$ cat src/rtl/dmem_arbiter_if.sv
// Bundle of the two requester ports and the data-memory bus around dmem_arbiter.
// slave: the arbiter's view. master: the requesters and memory.
interface dmem_arbiter_if #(
    parameter int unsigned ADDR_W = 32,
    parameter int unsigned DATA_W = 32
);
    logic              p0_req;
    logic              p0_we;
    logic [ADDR_W-1:0] p0_addr;
    logic [DATA_W-1:0] p0_wdata;
    logic              p0_gnt;
    logic              p0_done;
    logic [DATA_W-1:0] p0_rdata;

    logic              p1_req;
    logic              p1_we;
    logic [ADDR_W-1:0] p1_addr;
    logic [DATA_W-1:0] p1_wdata;
    logic              p1_gnt;
    logic              p1_done;
    logic [DATA_W-1:0] p1_rdata;

    logic              err;
    logic              busy;

    logic [ADDR_W-1:0] MEM_ADDR;
    logic [DATA_W-1:0] MEM_WDATA;
    logic              MEM_WEN;
    logic              MEM_REN;
    logic              WRITE_MF;
    logic [DATA_W-1:0] MEM_RDATA;

    modport slave (
        input  p0_req, p0_we, p0_addr, p0_wdata,
        output p0_gnt, p0_done, p0_rdata,
        input  p1_req, p1_we, p1_addr, p1_wdata,
        output p1_gnt, p1_done, p1_rdata,
        output err, busy,
        output MEM_ADDR, MEM_WDATA, MEM_WEN, MEM_REN, WRITE_MF,
        input  MEM_RDATA
    );

    modport master (
        output p0_req, p0_we, p0_addr, p0_wdata,
        input  p0_gnt, p0_done, p0_rdata,
        output p1_req, p1_we, p1_addr, p1_wdata,
        input  p1_gnt, p1_done, p1_rdata,
        input  err, busy,
        input  MEM_ADDR, MEM_WDATA, MEM_WEN, MEM_REN, WRITE_MF,
        output MEM_RDATA
    );
endinterface

$ cat src/rtl/dmem_arbiter.sv
// Two-port round-robin arbiter in front of a single-port data memory.
// Port 0 = load/store stage, port 1 = loader/debug DMA.
// Optional: define DMEM_ARB_ADDR_CHECK_EN to reject addresses >= DEPTH with err.
module dmem_arbiter #(
    parameter int unsigned ADDR_W = 32,
    parameter int unsigned DATA_W = 32,
    parameter int unsigned DEPTH  = 32
) (
    input logic           clk,
    input logic           rst,
    dmem_arbiter_if.slave bus
);
    typedef enum logic [1:0] {StIdle, StAccess, StResp} state_e;

    state_e            state_q, state_d;
    logic              we_q, we_d;
    logic [ADDR_W-1:0] addr_q, addr_d;
    logic [DATA_W-1:0] wdata_q, wdata_d;
    logic              owner_q, owner_d;
    logic              last_q, last_d;
    logic              p0_gnt_q, p0_gnt_d, p1_gnt_q, p1_gnt_d;
    logic              p0_done_q, p0_done_d, p1_done_q, p1_done_d;
    logic [DATA_W-1:0] p0_rdata_q, p0_rdata_d, p1_rdata_q, p1_rdata_d;
    logic              err_q, err_d;
    logic              in_range;
    logic              winner;
    logic              mem_access;

`ifdef DMEM_ARB_ADDR_CHECK_EN
    assign in_range = (addr_q < ADDR_W'(DEPTH));
`else
    logic unused_depth;
    assign in_range     = 1'b1;
    assign unused_depth = ^DEPTH;
`endif

    // On a tie the port that was not granted last wins.
    assign winner = (bus.p0_req && bus.p1_req) ? ~last_q : bus.p1_req;

    // Next-state and registered-output computation for the arbiter FSM.
    always_comb begin
        state_d    = state_q;
        we_d       = we_q;
        addr_d     = addr_q;
        wdata_d    = wdata_q;
        owner_d    = owner_q;
        last_d     = last_q;
        p0_gnt_d   = 1'b0;
        p1_gnt_d   = 1'b0;
        p0_done_d  = 1'b0;
        p1_done_d  = 1'b0;
        p0_rdata_d = p0_rdata_q;
        p1_rdata_d = p1_rdata_q;
        err_d      = 1'b0;
        unique case (state_q)
            StIdle: begin
                if (bus.p0_req || bus.p1_req) begin
                    owner_d = winner;
                    last_d  = winner;
                    if (winner) begin
                        we_d     = bus.p1_we;
                        addr_d   = bus.p1_addr;
                        wdata_d  = bus.p1_wdata;
                        p1_gnt_d = 1'b1;
                    end else begin
                        we_d     = bus.p0_we;
                        addr_d   = bus.p0_addr;
                        wdata_d  = bus.p0_wdata;
                        p0_gnt_d = 1'b1;
                    end
                    state_d = StAccess;
                end
            end
            StAccess: begin
                if (!in_range || we_q) begin
                    // Writes and rejected accesses complete without a response cycle.
                    p0_done_d = ~owner_q;
                    p1_done_d = owner_q;
                    err_d     = ~in_range;
                    state_d   = StIdle;
                end else begin
                    state_d = StResp;
                end
            end
            StResp: begin
                if (owner_q) begin
                    p1_rdata_d = bus.MEM_RDATA;
                end else begin
                    p0_rdata_d = bus.MEM_RDATA;
                end
                p0_done_d = ~owner_q;
                p1_done_d = owner_q;
                state_d   = StIdle;
            end
            default: state_d = StIdle;
        endcase
    end

    // State and output registers; synchronous reset drops any in-flight transaction.
    always_ff @(posedge clk) begin
        if (rst) begin
            state_q    <= StIdle;
            we_q       <= 1'b0;
            addr_q     <= '0;
            wdata_q    <= '0;
            owner_q    <= 1'b0;
            last_q     <= 1'b1;
            p0_gnt_q   <= 1'b0;
            p1_gnt_q   <= 1'b0;
            p0_done_q  <= 1'b0;
            p1_done_q  <= 1'b0;
            p0_rdata_q <= '0;
            p1_rdata_q <= '0;
            err_q      <= 1'b0;
        end else begin
            state_q    <= state_d;
            we_q       <= we_d;
            addr_q     <= addr_d;
            wdata_q    <= wdata_d;
            owner_q    <= owner_d;
            last_q     <= last_d;
            p0_gnt_q   <= p0_gnt_d;
            p1_gnt_q   <= p1_gnt_d;
            p0_done_q  <= p0_done_d;
            p1_done_q  <= p1_done_d;
            p0_rdata_q <= p0_rdata_d;
            p1_rdata_q <= p1_rdata_d;
            err_q      <= err_d;
        end
    end

    // Strobes are gated by rst so nothing commits during a reset cycle.
    assign mem_access = (state_q == StAccess) && in_range && !rst;

    assign bus.MEM_ADDR  = addr_q;
    assign bus.MEM_WDATA = wdata_q;
    assign bus.MEM_WEN   = mem_access && we_q;
    assign bus.WRITE_MF  = mem_access && we_q;
    assign bus.MEM_REN   = mem_access && !we_q;
    assign bus.p0_gnt    = p0_gnt_q;
    assign bus.p1_gnt    = p1_gnt_q;
    assign bus.p0_done   = p0_done_q;
    assign bus.p1_done   = p1_done_q;
    assign bus.p0_rdata  = p0_rdata_q;
    assign bus.p1_rdata  = p1_rdata_q;
    assign bus.err       = err_q;
    assign bus.busy      = (state_q != StIdle);
endmodule

$ cat src/flat_wrapper.sv
// flat-port wrapper written by rule: the top's interface ports become plain ports
module dmem_arbiter_flat 
#(
    parameter int unsigned ADDR_W = 32,
    parameter int unsigned DATA_W = 32,
    parameter int unsigned DEPTH  = 32
)
  (clk, rst, bus_p0_req, bus_p0_we, bus_p0_addr, bus_p0_wdata, bus_p0_gnt, bus_p0_done, bus_p0_rdata, bus_p1_req, bus_p1_we, bus_p1_addr, bus_p1_wdata, bus_p1_gnt, bus_p1_done, bus_p1_rdata, bus_err, bus_busy, bus_MEM_ADDR, bus_MEM_WDATA, bus_MEM_WEN, bus_MEM_REN, bus_WRITE_MF, bus_MEM_RDATA);
  dmem_arbiter_if #(.ADDR_W(ADDR_W), .DATA_W(DATA_W)) bus_i ();
  input logic clk;
  input logic rst;
  input wire logic [$bits(bus_i.p0_req)-1:0] bus_p0_req;
  input wire logic [$bits(bus_i.p0_we)-1:0] bus_p0_we;
  input wire logic [$bits(bus_i.p0_addr)-1:0] bus_p0_addr;
  input wire logic [$bits(bus_i.p0_wdata)-1:0] bus_p0_wdata;
  output wire logic [$bits(bus_i.p0_gnt)-1:0] bus_p0_gnt;
  output wire logic [$bits(bus_i.p0_done)-1:0] bus_p0_done;
  output wire logic [$bits(bus_i.p0_rdata)-1:0] bus_p0_rdata;
  input wire logic [$bits(bus_i.p1_req)-1:0] bus_p1_req;
  input wire logic [$bits(bus_i.p1_we)-1:0] bus_p1_we;
  input wire logic [$bits(bus_i.p1_addr)-1:0] bus_p1_addr;
  input wire logic [$bits(bus_i.p1_wdata)-1:0] bus_p1_wdata;
  output wire logic [$bits(bus_i.p1_gnt)-1:0] bus_p1_gnt;
  output wire logic [$bits(bus_i.p1_done)-1:0] bus_p1_done;
  output wire logic [$bits(bus_i.p1_rdata)-1:0] bus_p1_rdata;
  output wire logic [$bits(bus_i.err)-1:0] bus_err;
  output wire logic [$bits(bus_i.busy)-1:0] bus_busy;
  output wire logic [$bits(bus_i.MEM_ADDR)-1:0] bus_MEM_ADDR;
  output wire logic [$bits(bus_i.MEM_WDATA)-1:0] bus_MEM_WDATA;
  output wire logic [$bits(bus_i.MEM_WEN)-1:0] bus_MEM_WEN;
  output wire logic [$bits(bus_i.MEM_REN)-1:0] bus_MEM_REN;
  output wire logic [$bits(bus_i.WRITE_MF)-1:0] bus_WRITE_MF;
  input wire logic [$bits(bus_i.MEM_RDATA)-1:0] bus_MEM_RDATA;
  assign bus_i.p0_req = bus_p0_req;
  assign bus_i.p0_we = bus_p0_we;
  assign bus_i.p0_addr = bus_p0_addr;
  assign bus_i.p0_wdata = bus_p0_wdata;
  assign bus_p0_gnt = bus_i.p0_gnt;
  assign bus_p0_done = bus_i.p0_done;
  assign bus_p0_rdata = bus_i.p0_rdata;
  assign bus_i.p1_req = bus_p1_req;
  assign bus_i.p1_we = bus_p1_we;
  assign bus_i.p1_addr = bus_p1_addr;
  assign bus_i.p1_wdata = bus_p1_wdata;
  assign bus_p1_gnt = bus_i.p1_gnt;
  assign bus_p1_done = bus_i.p1_done;
  assign bus_p1_rdata = bus_i.p1_rdata;
  assign bus_err = bus_i.err;
  assign bus_busy = bus_i.busy;
  assign bus_MEM_ADDR = bus_i.MEM_ADDR;
  assign bus_MEM_WDATA = bus_i.MEM_WDATA;
  assign bus_MEM_WEN = bus_i.MEM_WEN;
  assign bus_MEM_REN = bus_i.MEM_REN;
  assign bus_WRITE_MF = bus_i.WRITE_MF;
  assign bus_i.MEM_RDATA = bus_MEM_RDATA;
  dmem_arbiter #(.ADDR_W(ADDR_W), .DATA_W(DATA_W), .DEPTH(DEPTH)) u_core (.clk(clk), .rst(rst), .bus(bus_i));
endmodule
$ cat config.mk
export PLATFORM = asap7
export DESIGN_NAME = dmem_arbiter_flat
export DESIGN_NICKNAME = d
export VERILOG_FILES = /design/src/rtl/dmem_arbiter_if.sv /design/src/rtl/dmem_arbiter.sv /design/src/flat_wrapper.sv
export SDC_FILE = /design/constraint.sdc
export NUM_CORES = 1
export LEC_CHECK = 0
export BUFFER_PORTS_ARGS = -buffer_cell BUFx2_ASAP7_75t_R
export CORE_ASPECT_RATIO = 1.75
export CORE_MARGIN = 1
export CORE_UTILIZATION = 46
export CORNER = WC
export DETAILED_ROUTE_END_ITERATION = 6
export PLACE_DENSITY_LB_ADDON = 0.05
export RECOVER_POWER = 50
export SLEW_MARGIN = 40
export SYNTH_ARGS = -nofsm -noshare
export SYNTH_HDL_FRONTEND = slang
export SYNTH_SLANG_ARGS = --single-unit
$ cat constraint.sdc
# times in ps, capacitances in fF
create_clock -name clk -period 380 [get_ports clk]
set_input_delay 19 -clock clk [delete_from_list [all_inputs] [get_ports clk]]
set_output_delay 19 -clock clk [all_outputs]
set_load 2 [all_outputs]
==> impl_metrics.tcl, run 1 <==
set metrics [dict create \
    status "finished clean" \
    synthToLayoutAreaGrowth_pct 47.45 \
    cts.sinks 137 \
    coreArea_um2 216.3 \
    grt_usage_pct 10.52 \
    insertedDiodeCount 0 \
    yosysMostFrequentCell "BUFx2" \
    drive_gt1_share_pct 65.63 \
    switching_share_pct 25.46 \
    place_ws_ps 22.45 \
    power.internal_mw 0.7659 \
    p_switching_mw 0.2623 \
    io_pins 303 \
    yosys.area.top_type "DFFHQNx1" \
    path_cells "BUFx3, INVx2, OR4x1, INVx2, BUFx3" \
    timing.fmax_mhz 2664 \
    top_layer_used "M5" \
    final.setup.tns_ps 0 \
    place_hpwl_um 1685 \
    power.share.clock_pct 36.2 \
    start_kind "flip-flop" \
    rows 72 \
    grt_overflow_total 0 \
    clk_pin_slew_ps 22 \
    filler_cell_count 1169 \
    vias_per_cell 5.702 \
    h-tree-depth 4 \
    arrival_ps 356 \
    synth_area_per_cell_um2 0.1150 \
    first_global_vias 8402 \
    regArea_um2 39.95 \
    yosysSeqAreaShare_pct 39.76 \
    ant_nets 0 \
    postRouteWirelength_um 2568 \
    multi_input_area_um2 39.72 \
    timing.final.ws_setup_ps 4.681 \
    rsz0062_at_grt "true" \
    end_kind "output pin" \
    clock-root-buffer "BUFx4" \
    combPwrFrac_pct 25.4 \
    syn_nets 1040 \
    drtPass1Iterations 4 \
    r2r_start "u_core.state_q[0]" \
    ys_top_cells_by_count "BUFx2, INVx1, DFFHQNx1" \
    start_util_pct 46.46 \
    wirelength_m2_um 888 \
    period_needed_ps 375.3 \
    critPathMaxStageDelay_ps 81 \
    route.vias.total 8883 \
    skew_ps 6.825 \
    period_share_pct 98.77 \
    wl_per_cell_um 1.648 \
    dpl.cell_count 1153 \
    port_buffers 301 \
    yosys_warnings 1 \
    insertion_delay_ps 121 \
    cp-startpoint "u_core.state_q[1]" \
    grt_start_max_net_pins 66 \
    cts_buffers 17 \
    critPathKind "flip-flop to output pin" \
    finalSetupViolCount 0 \
    grt_pass1_wl_um 3876 \
    final_hold_viol_count 0 \
    worstPathMaxFanout 3 \
    yosysTopAreaCellShare_pct 39.76 \
    ys.flop_type "DFFHQNx1" \
    fin_nets 1568 \
    maxCapViolations 0 \
    synth_area_leaders "DFFHQNx1, OA211x2, BUFx2, NAND2x1, INVx1" \
    synth-seq-cells 137 \
    pwr-share-seq_pct 38.4 \
    ir_worst_vdd_mv 7.337 \
    synth_cell_types 21 \
    die_x_um 13.17 \
    tritoncts "done" \
    dieArea_um2 283.8 \
    slew_viol_final 0 \
    worst_pin_slew_ps 148.6 \
    cp.required_ps 361 \
    dr_wl_m3_um 1268 \
    cts.path.max_buffers 2 \
    die_y_um 21.55 \
    place_congestion 0.5599 \
    drc 0 \
    wl_m4_um 251 \
    syn_area_um2 100.5 \
    hp-class "primary input to flip-flop" \
    power_density_nw_per_um2 6954 \
    synth-async-reset-ratio_pct 0 \
    slew_headroom_pct 53.57 \
    fin_cells 1558 \
    drt_first_iter_violations 104 \
    slowest_stage "DFFHQNx1" \
    p_leak_nw 1961 \
    netlist_instances 874 \
    hold_start "bus_p0_req" \
]
[state kept, by name, summed over array words and instances (netlist names)]
register / flops
u_core.we_q: 1
u_core.last_q: 1
u_core.state_q: 2
u_core.bus.MEM_ADDR: 32
u_core.bus.p1_done: 1
u_core.bus.p0_done: 1
u_core.bus.p0_gnt: 1
u_core.bus.p0_rdata: 32
u_core.bus.MEM_WDATA: 32
u_core.bus.p1_rdata: 32
u_core.bus.p1_gnt: 1
u_core.owner_q: 1
[cells by family (layout without fill, tap and decap cells)]
kind of cell | count (synthesis) | count (layout) | share of synthesized area, %
flip-flops | 137 | 137 | 39.76
other | 1 | 1 | 0.04354
AND/OR/NAND/NOR | 208 | 208 | 18.21
AO/OA/AOI/OAI | 200 | 200 | 21.32
buffers and inverters | 328 | 868 | 20.66
[stage by stage]
step | hold slack (ps) | power (mW) | util, % | area (um2)
2_1_floorplan | 14.34 | 0.5730 | - | 100.5
3_3_place_gp | 59.12 | 0.6109 | 52.97 | 114.5
3_5_place_dp | 60.04 | 0.6111 | 52.97 | 114.5
4_1_cts | -30.29 | 1.013 | 63.83 | 138.0
5_1_grt | 14.40 | 1.061 | 68.51 | 148.1
6_report | 18.81 | 1.030 | 68.51 | 148.1
[area by class of cell]
cell class	count	area share [%]
Inverter	141	4.212
Tie cell	1	0.02952
Sequential cell	137	26.97
Clock buffer	24	3.592
Multi-Input combinational cell	408	26.81
Tap cell	144	2.834
Timing Repair Buffer	696	35.19
Clock inverter	7	0.3641
[cell usage in the layout, fill, tap and decap left out, types with 2 or more instances in the layout]
| master | count |
|---|---|
| BUFx2 | 674 |
| BUFx6f | 8 |
| BUFx24 | 3 |
| NOR2x1 | 3 |
| AO21x1 | 66 |
| INVx1 | 137 |
| DFFHQNx1 | 137 |
| NAND2x1 | 130 |
| BUFx10 | 21 |
| BUFx3 | 7 |
| OAI21x1 | 2 |
| AND4x1 | 2 |
| OA211x2 | 129 |
| INVx3 | 7 |
| OR3x1 | 4 |
| INVx2 | 3 |
| BUFx4f | 4 |
| AND2x2 | 66 |
[worst paths after layout]
check / to / slack, ps / cells after the start
worst max-delay path: bus_WRITE_MF / 5 / 5
worst min-delay path: u_core.owner_q / 19 / 5
worst max register to register: u_core.bus.p0_rdata[19] / 6 / 7
worst min register to register: u_core.bus.p1_done / 80 / 1
[timing repair]
action                     4_1_cts  5_1_grt
gates cloned                     0        0
resized for setup                5       11
setup endpoints to repair        2       37
hold endpoints to repair       134       69
setup buffers                    3        5
hold buffers                   238      128
[worst max-delay path, delay by kind of cell (launching register included)]
family	cells	cell delay (ps)
buffers and inverters	4	96
flip-flops	1	81
AND/OR/NAND/NOR	1	57
[routing by layer]
metal / global-route usage [%] / vias to the layer above
M1: - / 3702
M4: 5.219 / 162
M3: 21.24 / 527
M7: 0 / -
M2: 19.91 / 4492
M6: 0 / 0
M5: 5.398 / 0
[power by group through the flow]
stage	sequential (mW)	clock, mW	combinational, mW
2_1_floorplan	0.404	0	0.169
3_3_place_gp	0.406	0	0.205
6_report	0.395	0.373	0.262
5_1_grt	0.397	0.388	0.276
4_1_cts	0.395	0.377	0.240
3_5_place_dp	0.406	0	0.205
Note: power is estimated with default switching activity, not from simulation.
==> run 2: changes to the inputs <==
--- a/config.mk
+++ b/config.mk
@@ -13,6 +13,7 @@
 export DETAILED_ROUTE_END_ITERATION = 6
 export PLACE_DENSITY_LB_ADDON = 0.05
 export RECOVER_POWER = 50
+export REMOVE_ABC_BUFFERS = 1
 export SLEW_MARGIN = 40
 export SYNTH_ARGS = -nofsm -noshare
 export SYNTH_HDL_FRONTEND = slang
==> run 2 against run 1 <==
Effect of this change: the flow now finishes with violations (negative setup slack); non-clock buffer count is 4 lower; first-iteration DRC count is 6.7% lower; die area stayed put; flip-flop and latch count stayed put; clock power is 2% lower; critical endpoint is now u_core.bus.p0_rdata[21]; highest routed layer unchanged; wire length is 0.27% lower; clock skew is 0.68 ps higher; cell count is 0.39% lower; worst setup slack worse by 16 ps; design area is 0.47% lower; largest cell class unchanged.
==> impl_metrics.tcl, run 2 (synthesis results as in run 1) <==
set metrics [dict create \
    vias_per_cell 5.769 \
    timing.final.ws_setup_ps -11.35 \
    drc 0 \
    rows 72 \
    timing.fmax_mhz 2555 \
    insertion_delay_ps 122 \
    fin_nets 1564 \
    postPlaceCellArea_um2 114.7 \
    switching_share_pct 24.94 \
    route.vias.total 8954 \
    arrival_ps 490 \
    layout_commonest_cell "BUFx2" \
    die_x_um 13.17 \
    combPwrFrac_pct 25.4 \
    postRouteWirelength_um 2561 \
    skew_ps 7.501 \
    maxCapViolations 0 \
    clock-root-buffer "BUFx4" \
    place_hpwl_um 1700 \
    grt_start_max_net_pins 51 \
    rsz0062_at_grt "true" \
    status "complete, but fails checks" \
    place_ws_ps 28.25 \
    worst_pin_slew_ps 146.3 \
    drt_first_iter_violations 97 \
    critPathKind "flip-flop to flip-flop" \
    synthToLayoutAreaGrowth_pct 46.76 \
    slowest_stage "DFFHQNx1" \
    h-tree-depth 4 \
    dpl.cell_count 1158 \
    layout_common_cells "BUFx2, INVx1, DFFHQNx1" \
    power.internal_mw 0.7656 \
    p_leak_nw 1941 \
    grt_overflow_total 0 \
    io_pins 303 \
    cp.required_ps 479 \
    grt_pass1_wl_um 3853 \
    path_cells "BUFx3, BUFx4f, OR3x1, BUFx10, NAND2x1, OA211x2" \
    worstPathMaxFanout 50 \
    fin_area_um2 147.4 \
    ir_worst_vdd_mv 5.438 \
    cts_buffers 17 \
    die_y_um 21.55 \
    dieArea_um2 283.8 \
    coreArea_um2 216.3 \
    pwr-share-seq_pct 38.7 \
    place_congestion 0.5517 \
    power.share.clock_pct 35.9 \
    end_kind "flip-flop" \
    clk_pin_slew_ps 22 \
    wl_per_cell_um 1.650 \
    drtPass1Iterations 4 \
    final.setup.tns_ps -103.1 \
    total_power_mw 1.023 \
    drive_gt1_share_pct 65.48 \
    first_global_vias 8268 \
    period_share_pct 103.0 \
    critPathMaxStageDelay_ps 82 \
    period_needed_ps 391.4 \
    cts.sinks 137 \
    cts.path.max_buffers 2 \
    grt_usage_pct 10.46 \
    p_switching_mw 0.2550 \
    power_density_nw_per_um2 6935 \
    insertedDiodeCount 0 \
    ant_nets 0 \
    tritoncts "done" \
    start_util_pct 46.46 \
    final_hold_viol_count 0 \
    port_buffers 301 \
    start_kind "flip-flop" \
    slew_viol_final 0 \
    violations "negative setup slack" \
    hp-class "primary input to flip-flop" \
    finalSetupViolCount 15 \
    slew_headroom_pct 54.27 \
    fin_cells 1552 \
]
-- run 2: changes by cell type in the layout (fill, tap and decap cells not counted), sizes merged --
cell / previous run / this run
INV: 148 / 143
BUF: 720 / 719
-- run 2: metrics by stage --
stage / hold WS, ps / util, %
detailed placement: 62.64 / 53.03
floorplan: 14.35 / -
finish: 10.24 / 68.18
CTS: -32.21 / 63.88
global route: 3.057 / 68.18
global placement: 62.52 / 53.03
-- run 2: worst paths after layout --
path | slack [ps] | end | depth (start not counted) | start
setup / recovery | -11 | u_core.bus.p0_rdata[21] | 6 | u_core.state_q[1]
hold / removal | 10 | u_core.last_q | 4 | bus_p1_req
setup reg to reg | -11 | u_core.bus.p0_rdata[21] | 6 | u_core.state_q[1]
hold reg to reg | 82 | u_core.bus.p1_done | 1 | u_core.owner_q
-- run 2: critical path, delay by kind of cell, from the launching register on --
| family | cells | cell delay (ps) |
|---|---|---|
| flops | 1 | 82 |
| buf+inv | 3 | 118 |
| simple gates | 2 | 84 |
| compound gates | 1 | 44 |
-- run 2: power by group through the flow --
| stage | combinational [mW] | clock, mW | sequential, mW |
|---|---|---|---|
| 2_1_floorplan | 0.176 | 0 | 0.404 |
| 3_3_place_gp | 0.205 | 0 | 0.406 |
| 3_5_place_dp | 0.206 | 0 | 0.406 |
| 4_1_cts | 0.241 | 0.372 | 0.395 |
| 5_1_grt | 0.273 | 0.382 | 0.397 |
| 6_report | 0.260 | 0.367 | 0.396 |
-- run 2: layer usage --
metal  track usage [%]  vias to the layer above  routed length [um]
M7                   0                        -                   0
M3               21.32                      550                1260
M2               19.87                     4538                 874
M6                   0                        0                   0
M1                   -                     3692                   -
M5               4.850                        0                 158
M4               5.329                      174                 268
-- run 2: layout make-up --
cell class / count / area (um2)
tap: 144 / 4.199
clock inverter: 2 / 0.1750
tie: 1 / 0.04374
fill: 1143 / 68.80
multi-input combinational: 408 / 39.83
timing repair buffer: 692 / 51.50
clock buffer: 27 / 5.526
inverter: 141 / 6.226
sequential: 137 / 39.95
-- run 2: what timing repair did --
| action | CTS | global route |
|---|---|---|
| endpoints found under the hold margin | 135 | 65 |
| hold buffers | 240 | 121 |
| setup buffers | 3 | 1 |
| setup endpoints to repair | 2 | 51 |
| gates resized for setup | 4 | 18 |
==> run 3: changes to the inputs <==
--- a/config.mk
+++ b/config.mk
@@ -13,7 +13,7 @@
 export DETAILED_ROUTE_END_ITERATION = 6
 export PLACE_DENSITY_LB_ADDON = 0.05
 export RECOVER_POWER = 50
-export REMOVE_ABC_BUFFERS = 1
+export SKIP_CTS_REPAIR_TIMING = 1
 export SLEW_MARGIN = 40
 export SYNTH_ARGS = -nofsm -noshare
 export SYNTH_HDL_FRONTEND = slang
==> run 3 against run 2 <==
Effect of this change: worst setup slack got worse by 8.5 ps; total power fell by 1.4%; die area did not move; sequential share of layout area rose by 1.9 points; critical path type is now flip-flop to output pin; worst hold slack got worse by 37 ps; largest cell class unchanged; the flow finishes with violations (negative hold slack, negative setup slack); wire length fell by 5.2%; clock skew fell by 0.70 ps; core utilization fell by 4.4 points; fmax fell by 2.1%; sequential power barely moved.
==> impl_metrics.tcl, run 3 (synthesis results as in run 1) <==
set metrics [dict create \
    dieArea_um2 283.8 \
    timing.hold.ws_ps -26.89 \
    place_hpwl_um 1685 \
    tritoncts "done" \
    h-tree-depth 4 \
    layout_common_cells "BUFx2, INVx1, DFFHQNx1" \
    violations "negative hold slack, negative setup slack" \
    drc 0 \
    die_y_um 21.55 \
    ir_worst_vdd_mv 7.653 \
    rsz0062_at_grt "true" \
    filler_cell_count 1205 \
    arrival_ps 381 \
    route.vias.total 8147 \
    timing.fmax_mhz 2501 \
    port_buffers 301 \
    fin_nets 1433 \
    fin_cells 1423 \
    drt_first_iter_violations 118 \
    grt_start_max_net_pins 66 \
    period_needed_ps 399.8 \
    place_congestion 0.5599 \
    start_kind "flip-flop" \
    clk_pin_slew_ps 24 \
    coreArea_um2 216.3 \
    total_power_mw 1.009 \
    r2r_setup_slack_ps 12 \
    grt_pass1_wl_um 3476 \
    start_util_pct 46.46 \
    drive_gt1_share_pct 61.92 \
    critPathKind "flip-flop to output pin" \
    layout_commonest_cell "BUFx2" \
    power_density_nw_per_um2 7315 \
    die_x_um 13.17 \
    cts.sinks 137 \
    drtPass1Iterations 3 \
    rows 72 \
    worstPathMaxFanout 4 \
    worst_pin_slew_ps 150.9 \
    fin_area_um2 137.9 \
    slew_headroom_pct 52.85 \
    regArea_um2 39.95 \
    dpl.cell_count 1153 \
    insertion_delay_ps 121 \
    multi_input_area_um2 39.72 \
    cp.required_ps 361 \
    ant_nets 0 \
    final_hold_viol_count 48 \
    cts_buffers 17 \
    postPlaceCellArea_um2 114.5 \
    end_kind "output pin" \
    first_global_vias 7009 \
    finalSetupViolCount 2 \
    insertedDiodeCount 0 \
    cts.path.max_buffers 2 \
    period_share_pct 105.2 \
    grt_overflow_total 0 \
    status "complete, but fails checks" \
    skew_ps 6.804 \
    postRouteWirelength_um 2427 \
    grt_usage_pct 9.658 \
    clock-root-buffer "BUFx4" \
    timing.final.ws_setup_ps -19.83 \
    synthToLayoutAreaGrowth_pct 37.25 \
    p_leak_nw 1820 \
    vias_per_cell 5.725 \
    io_pins 303 \
    slew_viol_final 0 \
    maxCapViolations 0 \
    wl_per_cell_um 1.706 \
    hp-class "primary input to flip-flop" \
]
## run 3: layout make-up
class | count | share of cell area, %
repair buffers | 561 | 30.39
flip-flops and latches | 137 | 28.97
multi-input cells | 408 | 28.80
inverters | 141 | 4.515
clock buffers | 24 | 3.859
well taps | 144 | 3.045
clock inverters | 7 | 0.3912
tie cells | 1 | 0.03172
## run 3: final timing paths
check                         start                  endpoint  depth (start not counted)
hold reg to reg      u_core.owner_q        u_core.bus.p1_done                          1
hold / removal      bus_p1_addr[22]   u_core.bus.MEM_ADDR[22]                          3
setup / recovery  u_core.state_q[1]               bus_MEM_WEN                          5
setup reg to reg  u_core.state_q[1]  u_core.bus.MEM_WDATA[24]                          6
## run 3: power breakdown
| group | switching [mW] | internal [mW] |
|---|---|---|
| clock network | 0.135 | 0.237 |
| registers | 0.0184 | 0.377 |
| logic | 0.102 | 0.137 |
## run 3: layer usage
| layer | vias to the layer above | global-route usage (%) | wire length (um) |
|---|---|---|---|
| M1 | 3432 | - | - |
| M2 | 4075 | 18.72 | 846 |
| M3 | 470 | 17.19 | 1162 |
| M4 | 170 | 5.855 | 229 |
| M5 | 0 | 6.481 | 188 |
| M6 | 0 | 0 | 0 |
| M7 | - | 0 | 0 |
## run 3: per-stage QoR
stage / util (%) / hold WS [ps] / setup TNS (ps) / setup WS (ps)
2_1_floorplan: - / 14.34 / 0 / 4.240
3_3_place_gp: 52.97 / 59.12 / 0 / 25.57
3_5_place_dp: 52.97 / 60.04 / 0 / 22.45
4_1_cts: 55.68 / -72.23 / -84.91 / -42.53
5_1_grt: 63.77 / -34.84 / -73.25 / -36.63
6_report: 63.77 / -26.89 / -39.57 / -19.83
## run 3: critical path: stages, from the launching register on
cell and delay (ps):
DFFHQNx1 95, BUFx3 43, INVx2 16, OR4x1 57, INVx2 18, BUFx3 30
